## src/rtl/fwd_hazard_unit.sv

```systemverilog
// Operand forwarding select and load-use hazard stall control.
// Holds the front end LOAD_LAT cycles per load-use hazard and counts stalls.
module fwd_hazard_unit #(
    parameter int NUM_SRC  = 2,
    parameter int REG_AW   = 5,
    parameter int LOAD_LAT = 1,
    parameter int CNT_W    = 16
) (
    input  logic                       clk,
    input  logic                       reset,
    input  logic                       flush,
    input  logic [NUM_SRC*REG_AW-1:0]  if_id_rs,
    input  logic [NUM_SRC-1:0]         if_id_rs_used,
    input  logic [NUM_SRC*REG_AW-1:0]  id_ex_rs,
    input  logic [NUM_SRC-1:0]         id_ex_rs_used,
    input  logic [REG_AW-1:0]          id_ex_rd,
    input  logic                       id_ex_mem_read,
    input  logic [REG_AW-1:0]          ex_mem_rd,
    input  logic                       ex_mem_reg_write,
    input  logic [REG_AW-1:0]          mem_wb_rd,
    input  logic                       mem_wb_reg_write,
    output logic [2*NUM_SRC-1:0]       fw,
    output logic                       stall,
    output logic                       bubble,
    output logic [CNT_W-1:0]           stall_cycles,
    output logic [CNT_W-1:0]           lu_events
);

    typedef enum logic {
        IDLE,
        HOLD
    } state_t;

    state_t           state_q, state_d;
    logic [2:0]       cnt_q, cnt_d;
    logic [CNT_W-1:0] stall_cycles_q, stall_cycles_d;
    logic [CNT_W-1:0] lu_events_q, lu_events_d;
    logic             hazard;
    logic             stall_c;
    logic             lu_inc;

    // Per-port forwarding select; EX/MEM wins over MEM/WB, x0 never forwards.
    always_comb begin
        fw = '0;
        for (int k = 0; k < NUM_SRC; k++) begin
            if (id_ex_rs_used[k] && ex_mem_reg_write &&
                (ex_mem_rd != '0) &&
                (ex_mem_rd == id_ex_rs[k*REG_AW +: REG_AW])) begin
                fw[2*k +: 2] = 2'b10;
            end else if (id_ex_rs_used[k] && mem_wb_reg_write &&
                         (mem_wb_rd != '0) &&
                         (mem_wb_rd == id_ex_rs[k*REG_AW +: REG_AW])) begin
                fw[2*k +: 2] = 2'b01;
            end
        end
    end

    // Load in EX whose destination is read by the instruction in ID.
    always_comb begin
        hazard = 1'b0;
        for (int k = 0; k < NUM_SRC; k++) begin
            if (if_id_rs_used[k] &&
                (if_id_rs[k*REG_AW +: REG_AW] == id_ex_rd)) begin
                hazard = 1'b1;
            end
        end
        hazard = hazard && id_ex_mem_read && (id_ex_rd != '0);
    end

    // Stall FSM next state and stall output; flush and reset squash the stall.
    always_comb begin
        state_d = state_q;
        cnt_d   = cnt_q;
        stall_c = 1'b0;
        lu_inc  = 1'b0;
        unique case (state_q)
            IDLE: begin
                stall_c = hazard && !flush;
                lu_inc  = stall_c;
                if (stall_c && (LOAD_LAT > 1)) begin
                    state_d = HOLD;
                    cnt_d   = 3'(LOAD_LAT - 1);
                end
            end
            HOLD: begin
                stall_c = !flush;
                cnt_d   = cnt_q - 3'd1;
                if (cnt_q == 3'd1) begin
                    state_d = IDLE;
                end
            end
            default: begin
                state_d = IDLE;
                cnt_d   = '0;
            end
        endcase
        if (flush) begin
            state_d = IDLE;
            cnt_d   = '0;
        end
        if (reset) begin
            stall_c = 1'b0;
            lu_inc  = 1'b0;
        end
    end

    // Saturating performance counter increments.
    always_comb begin
        stall_cycles_d = stall_cycles_q;
        lu_events_d    = lu_events_q;
        if (stall_c && (stall_cycles_q != '1)) begin
            stall_cycles_d = stall_cycles_q + 1'b1;
        end
        if (lu_inc && (lu_events_q != '1)) begin
            lu_events_d = lu_events_q + 1'b1;
        end
    end

    // State and counter registers with synchronous reset.
    always_ff @(posedge clk) begin
        if (reset) begin
            state_q        <= IDLE;
            cnt_q          <= '0;
            stall_cycles_q <= '0;
            lu_events_q    <= '0;
        end else begin
            state_q        <= state_d;
            cnt_q          <= cnt_d;
            stall_cycles_q <= stall_cycles_d;
            lu_events_q    <= lu_events_d;
        end
    end

    assign stall        = stall_c;
    assign bubble       = stall_c;
    assign stall_cycles = stall_cycles_q;
    assign lu_events    = lu_events_q;

endmodule

```

## config.mk

```make
export PLATFORM = ihp-sg13g2
export DESIGN_NAME = fwd_hazard_unit
export DESIGN_NICKNAME = d
export VERILOG_FILES = /design/src/rtl/fwd_hazard_unit.sv
export SDC_FILE = /design/constraint.sdc
export NUM_CORES = 1
export LEC_CHECK = 0
export BUFFER_PORTS_ARGS = -buffer_cell sg13g2_buf_1
export CORE_MARGIN = 20
export CORE_UTILIZATION = 40
export DETAILED_ROUTE_END_ITERATION = 8
export PLACE_DENSITY = 0.65
export SYNTH_ARGS = -nofsm -noshare
export SYNTH_HDL_FRONTEND = slang
export SYNTH_SLANG_ARGS = --single-unit
```

## constraint.sdc

```tcl
create_clock -name clk -period 1.8 [get_ports clk]
set_input_delay 0.36 -clock clk [delete_from_list [all_inputs] [get_ports clk]]
set_output_delay 0.36 -clock clk [all_outputs]
set_load 0.05 [all_outputs]
```

# Yosys cells after proc, flatten, opt, wreduce, memory -nomap -nowiden
# Index checks and enable logic that the tools add are counted.
[classes]
add_sub_neg = 3
n_mux = 11
eq_ne = 9
bitwise = 1
n_reduce_logical = 25
[ops]
columns = ["cell", "n"]
rows = [
  ["16-bit by 1-bit adder with 16-bit output, second input constant", 2],
  ["16-bit != test, second input constant", 2],
  ["5-bit == test", 6],
  ["1-bit logical AND", 19],
  ["5-bit nonzero test", 3],
  ["1-bit two-way mux", 8],
  ["2-bit two-way mux", 2],
  ["3-bit by 1-bit == test with 1-bit output, second input constant", 1],
  ["3-bit OR reduction", 1],
  ["3-bit by 1-bit subtractor with 3-bit output, second input constant", 1],
  ["1-bit one-hot mux with 2 select lines", 1],
  ["2-bit OR reduction", 1],
  ["1-bit logical NOT", 1],
  ["1-bit NOT", 1],
]
[word_totals]
elab_cells = 53
inputBits = 45
output_inout_bits = 38
regBits = 36

# Depth between registers and ports, before layout
# Gate-level depths: netlist of run 1.
[depth]
depth_word = 10
depth_mapped = 8
mapped_depth_nobuf = 6

# Least setup slack after synthesis of run 1
# Ideal clock, no wire load.
[synth_path]
kind = "input port to output port"
from = "in ex_mem_rd[3]"
to = "out fw[0]"
required_ns = 1.440
slack_ns = -0.073
path_buffers = 0
path_stages = 4
arrival_time_ns = 1.513
cell_sequence = "xnor2_1 -> nand4_1 -> nor3_1 -> nor3_1"
[synth_between]
elab_chain_cells = 4
elab_cells_between_ends = 5
cone_classes = "eq/ne (1); mux (1); reduce/logical (3)"
[synth_rtl]
columns = ["element", "line", "rtl"]
rows = [
  ["from (decl)", "18", "input logic [REG_AW-1:0] ex_mem_rd,"],
  ["5-bit nonzero test", "47", "(ex_mem_rd != '0) &&"],
  ["1-bit logical AND", "46", "if (id_ex_rs_used[k] && ex_mem_reg_write &&"],
  ["1-bit logical AND *", "47", ""],
  ["2-bit two-way mux *", "46", ""],
  ["to (decl)", "22", "output logic [2*NUM_SRC-1:0] fw,"],
]
# Every way passes the cells marked *; elsewhere a longest branch is shown, timed or not.

# Worst setup path after layout of run 1
[layout_path]
from = "in ex_mem_rd[0]"
to = "out fw[0]"
# Same word-level chain as after synthesis.

==> impl_metrics.toml, run 1 <==
[cells_and_area]
layout-drive-gt1-share = 0.0584
antennaDiodeCount = 0
n_fill_cell = 672
syn_to_final_growth_pct = 23.0
layout.nets = 454

[die]
tap_cells = 0
die_area_um2 = 21000
placementRows = 27
start_util = 0.412
chipHeight_um = 145
fp.coreArea_um2 = 10700
fp.dieW_um = 145
io_pins = 83

[grt]
antenna_found_initial = 0
grt_util_all_layers = 0.0609
grt_max_degree = 9
grt_first_pass_wirelength_um = 14500
grt_remaining_overflow = 0
grt_pass1_vias = 2337

[place]
pre_cts_slack_ns = 0.103
port_buffers = 82
hpwlAfterDp_um = 7570
gp_congestion = 0.619

[critical_path]
cp.arrival_ns = 1.30
worst_ep_required_time_ns = 1.44
r2r_end = "lu_events[5]"
cp_max_fo = 3
reg2regPathDepth = 6
r2r_setup_slack_ns = 0.30
path_class = "in2out"
reg2reg_from = "lu_events[2]"
cp-start-kind = "primary input"
startpoint = "ex_mem_rd[0]"
critPathCaptureType = "primary output"

[timing]
fmax_ghz = 0.601
tightest_slew_ns = 0.267
fin_setup_tns_ns = 0
rsz0062_at_grt = "false"
maxSlewHeadroom = 0.894
fin_ws_ns = 0.135
min_period_ns = 1.66
fin_worst_skew_ns = 0.00591
finalHoldViolations = 0
drv_slew = 0
setup_viol = 0
drv_fanout = 0
finalCritPeriodShare = 0.925

[detailed_routing]
dr.pass1.iters = 4
routed-wl-metal4_um = 112
first_iter_violations = 109
drc_errors = 0
antenna_left = 0
drt-metal2-wl_um = 4720
vias = 2206
routed_wl_um = 9020
vias_per_cell = 5.37
dr_wl_metal3_um = 4190
wl_per_cell_um = 21.9

[outcome]
outcome = "finished, final reports clean"

[synth]
synth_area_leaders = "dfrbpq_1, xnor2_1, xor2_1"
synthCells = 278
yosys_most_used_dff = "dfrbpq_1"
yosysWarnings = 1
synth_top_area_cell = "dfrbpq_1"
syn_avg_cell_area_um2 = 15.8
synth.most_common_cell = "dfrbpq_1"
yosys_register_bits = 36
netlist-cell-type-count = 33
syn-cell-area_um2 = 4400
synthTopCellsByCount = "dfrbpq_1, xnor2_1, nor2_1, a21oi_1, xor2_1"
yosys.area.top_type_share = 0.401
ys_seq_area_frac = 0.401

[power_and_ir_drop]
finalPower_mw = 1.57
leakagePower_nw = 338
vdd_drop_max_mv = 1.90
powerDensity_nw_per_um2 = 291

[min_path]
hold_path_class = "reg2reg"
hold_path_end = "state_q"
holdCritStartpoint = "cnt_q[0]"
hold_depth = 1

[clock_tree]
htreeDepth = 3
cts_setup_buffers = 0
clk_latency_ns = 0.22
cts_num_sinks = 36
post_cts_resized = 0
cts.path.max_buffers = 2
hold_buffers = 0
numCtsBuffers = 9
cts_tree = "built"
cts-root-buf = "buf_4"
path_clk_slew_ns = 0.04

[job]
drv_cap = 0
==> how the worst max path moves through the flow <==
stage / slack [ns] / end / depth (start not counted)
after CTS: 0.15 / fw[0] / 6
after global placement: 0.14 / lu_events[4] / 9
final: 0.14 / fw[0] / 6
after detailed placement: 0.10 / lu_events[4] / 9
after global routing: 0.06 / fw[0] / 6
after floorplan: 0.05 / fw[0] / 4
==> state kept, by name, summed over array words and instances (netlist names) <==
signal and count:
state_q 1, stall_cycles 16, cnt_q 3, lu_events 16
==> area by class of cell <==
class,count,area [um2],share of cell area
multi-input cells,214,2390,0.442
clock inverters,4,21.8,0.00403
repair buffers,98,762,0.141
inverters,14,76.2,0.0141
tie cells,36,261,0.0483
flip-flops and latches,36,1760,0.326
clock buffers,9,131,0.0242
==> cells by family after synthesis <==
group | after synthesis | synth area share
and+or+nand+nor | 125 | 0.288
buffers and inverters | 27 | 0.0561
muxes | 4 | 0.0165
other | 1 | 0.00165
xor gates and xnor gates | 40 | 0.132
DFF | 36 | 0.401
AOI/OAI and AO/OA | 45 | 0.104
==> cells in the final DEF (no fill, tap or decap), types with 3 or more instances in the layout <==
cell and count:
buf_1 94, dfrbpq_1 36, tiehi 36, xnor2_1 22
nor2_1 20, xor2_1 18, inv_1 18, a21oi_1 18
nand3_1 16, nand2_1 15, o21ai_1 14, nor3_1 9
a21o_1 9, buf_4 9, nor4_1 8, and4_1 8
and2_1 7, nand2b_1 7, nor2b_1 7, nor4_2 5
nand3b_1 5, nand4_1 4, mux2_1 4, and3_1 4
or4_1 3, nor3_2 3, or3_1 3, a21oi_2 3
buf_8 3
==> per-stage QoR <==
| stage | area [um2] | hold WS, ns | util | std cells |
|---|---|---|---|---|
| after floorplan | 4660 | 0.273 | - | 313 |
| after global placement | 5260 | 0.292 | 0.492 | 398 |
| after detailed placement | 5260 | 0.300 | 0.492 | 398 |
| after CTS | 5410 | 0.312 | 0.506 | 411 |
| after global routing | 5410 | 0.331 | 0.506 | 411 |
| final | 5410 | 0.309 | 0.506 | 411 |
==> worst max-delay path, stage by stage <==
cell and delay [ns]:
buf_1 0.09, or4_1 0.23, o21ai_1 0.17, nor3_2 0.09
nor3_1 0.11, buf_1 0.24
==> per-layer routing <==
layer / share of wire / vias to the layer above / track usage
Metal1: - / 1226 / -
Metal2: 0.52 / 960 / 0.151
Metal3: 0.46 / 20 / 0.0984
Metal4: 0.012 / 0 / 0
Metal5: 0 / - / 0
==> where the power goes <==
part	internal, mW	total [mW]	switching [mW]
sequential	1.08	1.08	0.000232
clock	0.190	0.380	0.190
combinational	0.0493	0.114	0.0646
(Power assumes the default switching activity.)
==> inputs of run 2 (changes only) <==
--- a/config.mk
+++ b/config.mk
@@ -5,8 +5,9 @@
 export SDC_FILE = /design/constraint.sdc
 export NUM_CORES = 1
 export LEC_CHECK = 0
+export ABC_AREA = 1
 export BUFFER_PORTS_ARGS = -buffer_cell sg13g2_buf_1
-export CORE_MARGIN = 20
+export CORE_MARGIN = 24
 export CORE_UTILIZATION = 40
 export DETAILED_ROUTE_END_ITERATION = 8
 export PLACE_DENSITY = 0.65
==> run 2 against run 1 <==
Fmax decreased by 5.2%; utilization increased by 2.8 points; final cell count increased by 21%; clock power increased by 3%; die area increased by 12%; clock skew about the same; sequential power about the same; via count increased by 17%.
==> impl_metrics.toml, run 2 <==
[detailed_routing]
vias_per_cell = 5.21
antenna_left = 0
drc_errors = 0
vias = 2587
first_iter_violations = 105
drt-metal2-wl_um = 5740
dr_wl_metal3_um = 4290
routed-wl-metal4_um = 169
dr.pass1.iters = 4
routed_wl_um = 10200
wl_per_cell_um = 20.5

[clock_tree]
path_clk_slew_ns = 0.04
htreeDepth = 3
numCtsBuffers = 9
cts_num_sinks = 36
cts-root-buf = "buf_4"
cts.path.max_buffers = 2
clk_latency_ns = 0.23
cts_tree = "built"

[critical_path]
critPathTopFamily = "simple AND/OR/NAND/NOR gates"
cp-start-kind = "flip-flop"
path_buf_inv = 8
startpoint = "lu_events[1]"
r2r_setup_slack_ns = 0.04
critPathCaptureType = "flip-flop"
endpoint = "lu_events[11]"
crit_chain = "nand2_2 -> nor2b_2 -> nand2_2 -> nor2_2 -> nand2_2 -> nor2b_2 -> nand2_1 -> nor2_2 -> nand3_1 -> buf_1 -> buf_1 -> buf_1 -> buf_1 -> buf_1 -> buf_1 -> buf_1 -> buf_1 -> nor2_1 -> nor2_1 -> nor2_1"
crit_top_cell = "buf_1"
critPathMaxStageDelay_ns = 0.20
cp.arrival_ns = 1.86
worst_ep_required_time_ns = 1.90
r2r_end = "lu_events[11]"
cp.depth = 20
slowest_stage = "dfrbpq_2"
reg2regPathDepth = 20
cp_max_fo = 3
reg2reg_from = "lu_events[1]"
path_class = "reg2reg"

[timing]
fin_ws_ns = 0.0430
drv_slew = 0
finalHoldViolations = 0
maxSlewHeadroom = 0.901
fmax_ghz = 0.569
drv_fanout = 0
fin_worst_skew_ns = 0.00583
min_period_ns = 1.76
fin_setup_tns_ns = 0
setup_viol = 0
finalCritPeriodShare = 0.976
tightest_slew_ns = 0.247

[synth]
yosys_most_used_dff = "dfrbpq_1"
yosysWarnings = 1
ys_seq_area_frac = 0.399
synthTopCellsByCount = "nand2_1, nor2_1, inv_1, dfrbpq_1, nand3_1"
synth_top_area_cell = "dfrbpq_1"
syn-cell-area_um2 = 4420
netlist-cell-type-count = 28
yosys.area.top_type_share = 0.399
synthCells = 339
synth.most_common_cell = "nand2_1"
syn_avg_cell_area_um2 = 13.0
synth_area_leaders = "dfrbpq_1, nand2_1, nor2_1"
yosys_register_bits = 36

[grt]
grt_max_degree = 9
grt_util_all_layers = 0.0594
grt_remaining_overflow = 0
grt_pass1_vias = 2573
grt_first_pass_wirelength_um = 15700
antenna_found_initial = 0

[die]
fp.dieW_um = 153
tap_cells = 0
chipHeight_um = 153
die_area_um2 = 23400
placementRows = 27
io_pins = 83
fp.coreArea_um2 = 10700
start_util = 0.414

[power_and_ir_drop]
leakagePower_nw = 324
powerDensity_nw_per_um2 = 279
finalPower_mw = 1.59
vdd_drop_max_mv = 2.88

[outcome]
outcome = "finished, final reports clean"

[place]
port_buffers = 82
gp_congestion = 0.558
pre_cts_slack_ns = 0.0316
hpwlAfterDp_um = 8300

[job]
drv_cap = 0

[min_path]
hold_path_class = "reg2reg"
holdCritStartpoint = "lu_events[4]"

[cells_and_area]
antennaDiodeCount = 0
layout-drive-gt1-share = 0.0946
layout.nets = 538
final_common_cell = "buf_1"
syn_to_final_growth_pct = 29.2
final_cell_mix = "buf_1, nand2_1, nor2_1, inv_1, tiehi"
[run 2: changes by cell type after synthesis, sizes merged, moves of 5 or more]
cell,delta
inv,+28
nand3b,-5
nand4,+5
nor4,-6
and2,-7
a21o,-9
nand3,+15
and4,-8
nor2,+35
nand2,+43
xor2,-12
[run 2: layer usage]
metal | vias up | share of wire | GRT usage
Metal1 | 1412 | - | -
Metal2 | 1127 | 0.56 | 0.152
Metal3 | 48 | 0.42 | 0.0920
Metal4 | 0 | 0.017 | 0
Metal5 | - | 0 | 0
[run 2: stage by stage]
stage / utilization / cell area (um2) / hold WS, ns / cells
2_1_floorplan: - / 4720 / 0.285 / 374
3_3_place_gp: 0.506 / 5400 / 0.282 / 468
3_5_place_dp: 0.506 / 5400 / 0.289 / 468
4_1_cts: 0.521 / 5570 / 0.302 / 483
5_1_grt: 0.535 / 5710 / 0.320 / 497
6_report: 0.535 / 5710 / 0.300 / 497
[run 2: worst min path at each step]
stage | depth (start not counted) | to
2_1_floorplan | 1 | state_q
3_3_place_gp | 2 | lu_events[1]
3_5_place_dp | 2 | lu_events[6]
4_1_cts | 2 | lu_events[6]
5_1_grt | 2 | lu_events[7]
6_report | 2 | lu_events[4]
[run 2: logic make-up (layout without fill, tap and decap cells)]
kind of cell	count (synthesis)	count (layout)	share of synthesized area
AND/OR/NAND/NOR	185	185	0.353
buffers and inverters	52	175	0.0772
AO/OA/AOI/OAI	39	39	0.0833
flip-flops	36	36	0.399
XOR/XNOR	26	26	0.0854
other	1	36	0.00164
[run 2: final cells by class]
class	count	area, um2
clock buffers	11	145
clock inverters	4	21.8
fillers	653	4970
inverters	42	236
multi-input cells	250	2360
flip-flops and latches	36	1780
tie cells	36	261
repair buffers	118	905
[run 2: where the power goes]
part / total, mW / internal (mW) / switching [mW]
clock network: 0.390 / 0.202 / 0.188
logic: 0.116 / 0.0440 / 0.0720
registers: 1.08 / 1.08 / 0.00129
total: 1.59 / 1.33 / 0.261
[run 2: tightest hold or removal path: cells and delay by family, from the launching register on]
family | cells | cell delay, ns
and+or+nand+nor | 1 | 0.04
AOI/OAI and AO/OA | 1 | 0.05
DFF | 1 | 0.19
[run 2: what timing repair did]
item | in CTS | in global routing
setup endpoints to repair | 0 | 19
hold buffers | 0 | 0
setup buffers | 0 | 14
resized for setup | 0 | 10
==> inputs of run 3 (changes only) <==
--- a/config.mk
+++ b/config.mk
@@ -6,11 +6,11 @@
 export NUM_CORES = 1
 export LEC_CHECK = 0
 export ABC_AREA = 1
-export BUFFER_PORTS_ARGS = -buffer_cell sg13g2_buf_1
 export CORE_MARGIN = 24
 export CORE_UTILIZATION = 40
 export DETAILED_ROUTE_END_ITERATION = 8
-export PLACE_DENSITY = 0.65
+export DONT_BUFFER_PORTS = 1
+export PLACE_DENSITY = 0.56
 export SYNTH_ARGS = -nofsm -noshare
 export SYNTH_HDL_FRONTEND = slang
 export SYNTH_SLANG_ARGS = --single-unit
==> run 3 against run 2 <==
Power is 1.9% lower; sequential share of layout area is 2.4 points higher; global-route usage is 0.32 points lower; largest power group unchanged; sequential power hardly changed; via count is 9.3% lower; clock skew is 0.0041 ns higher; critical endpoint is now stall_cycles[7]; utilization is 3.9 points lower; fmax is 5.6% higher; final cell count is 13% lower; largest cell class unchanged; combinational power is 31% lower.
==> impl_metrics.toml, run 3 (synthesis results as in run 2) <==
[outcome]
outcome = "finished, final reports clean"

[critical_path]
cp_max_fo = 8
r2r_end = "stall_cycles[7]"
cp-start-kind = "flip-flop"
cp.arrival_ns = 1.77
worst_ep_required_time_ns = 1.91
r2r_setup_slack_ns = 0.14
reg2regPathDepth = 12
path_class = "reg2reg"
critPathCaptureType = "flip-flop"
reg2reg_from = "stall_cycles[0]"

[power_and_ir_drop]
p_sw_mw = 0.246
vdd_drop_max_mv = 5.16
p_comb_frac = 0.051
finalPower_mw = 1.56
internal_power_mw = 1.31
powerDensity_nw_per_um2 = 295
leakagePower_nw = 347
pwr-share-seq = 0.694
sw_frac_of_total = 0.158
clock_power_share = 0.255

[die]
fp.coreArea_um2 = 10700
io_pins = 83
die_area_um2 = 23400
placementRows = 27
chipHeight_um = 153
start_util = 0.414
fp.dieW_um = 153
tap_cells = 0

[cells_and_area]
fin_area_um2 = 5290
final_cell_mix = "nand2_1, nor2_1, buf_1, inv_1, tiehi"
final_common_cell = "nand2_1"
layout.nets = 475
stdcell_count = 434
finish.utilization = 0.495
syn_to_final_growth_pct = 19.7
layout-drive-gt1-share = 0.118
antennaDiodeCount = 0

[detailed_routing]
drc_errors = 0
vias_per_cell = 5.41
vias = 2346
routed_wl_um = 9510
routed-wl-metal4_um = 60
drt-metal2-wl_um = 4850
wl_per_cell_um = 21.9
dr_wl_metal3_um = 4600
first_iter_violations = 95
dr.pass1.iters = 4
antenna_left = 0

[place]
gp_congestion = 0.578
placed_cell_area_um2 = 5000
pre_cts_slack_ns = -0.0961
port_buffers = 0
dpl.cell_count = 411
hpwlAfterDp_um = 7830

[timing]
drv_slew = 0
setup_viol = 0
fin_ws_ns = 0.136
finalCritPeriodShare = 0.925
maxSlewHeadroom = 0.874
finalHoldViolations = 0
tightest_slew_ns = 0.316
min_period_ns = 1.66
fmax_ghz = 0.601
drv_fanout = 0
rsz0062_at_grt = "true"
fin_worst_skew_ns = 0.00990

[grt]
grt_first_pass_wirelength_um = 14900
antenna_found_initial = 0
grt_max_degree = 17
grt_pass1_vias = 2319
grt_util_all_layers = 0.0561
grt_remaining_overflow = 0

[clock_tree]
cts_tree = "built"
cts-root-buf = "buf_4"
numCtsBuffers = 9
htreeDepth = 3
path_clk_slew_ns = 0.05
cts.path.max_buffers = 2
cts_num_sinks = 36
clk_latency_ns = 0.23

[min_path]
hold_path_class = "in2reg"
holdCritStartpoint = "reset"
hold_depth = 1
hold_path_end = "lu_events[10]"

[job]
drv_cap = 0
## run 3: through the flow
stage | setup TNS [ns] | hold slack (ns)
final | 0 | 0.181
after global routing | -0.242 | 0.167
after CTS | 0 | 0.184
after detailed placement | -0.327 | 0.309
after global placement | -0.000535 | 0.305
after floorplan | 0 | 0.285
## run 3: what timing repair did
item,CTS,global route
gates cloned,0,0
pin swaps,1,7
setup endpoints to repair,7,29
setup buffers,3,5
hold buffers,0,0
resized for setup,2,15
## run 3: power by group through the flow
stage,registers [mW],clock network (mW),logic (mW)
2_1_floorplan,1.10,0,0.0631
3_3_place_gp,1.10,0,0.0766
3_5_place_dp,1.10,0,0.0774
4_1_cts,1.08,0.414,0.0779
5_1_grt,1.08,0.453,0.0901
6_report,1.08,0.398,0.0795
## run 3: routing by layer
| layer | part of all wire | track usage |
|---|---|---|
| Metal5 | 0 | 0 |
| Metal4 | 0.0063 | 0 |
| Metal3 | 0.48 | 0.0963 |
| Metal2 | 0.51 | 0.132 |
## run 3: final cells by class
class / count / area [um2]
fill: 662 / 5390
multi-input combinational: 250 / 2380
sequential: 36 / 1770
timing repair buffer: 55 / 477
tie: 36 / 261
inverter: 42 / 236
clock buffer: 11 / 145
clock inverter: 4 / 21.8
## run 3: worst max-delay path by stage
stage / startpoint / endpoint / slack [ns] / cells after the start
detailed placement: lu_events[1] / lu_events[4] / -0.1 / 16
global placement: lu_events[1] / lu_events[4] / -0.0005 / 16
finish: stall_cycles[0] / stall_cycles[7] / 0.14 / 12
global route: stall_cycles[0] / stall_cycles[6] / -0.04 / 12
floorplan: ex_mem_rd[3] / fw[2] / 0.006 / 6
CTS: lu_events[1] / lu_events[14] / 0.0008 / 16
## run 3: critical path: stages, from the launching register on
cell and delay [ns]:
dfrbpq_2 0.19, nand2_2 0.06, nor3_2 0.12, nand4_1 0.19, nor3_2 0.15, nand4_1 0.17
nor3_2 0.16, nand3_1 0.14, buf_2 0.12, buf_4 0.09, nand3_1 0.04, nand2_1 0.06
nor2_1 0.05
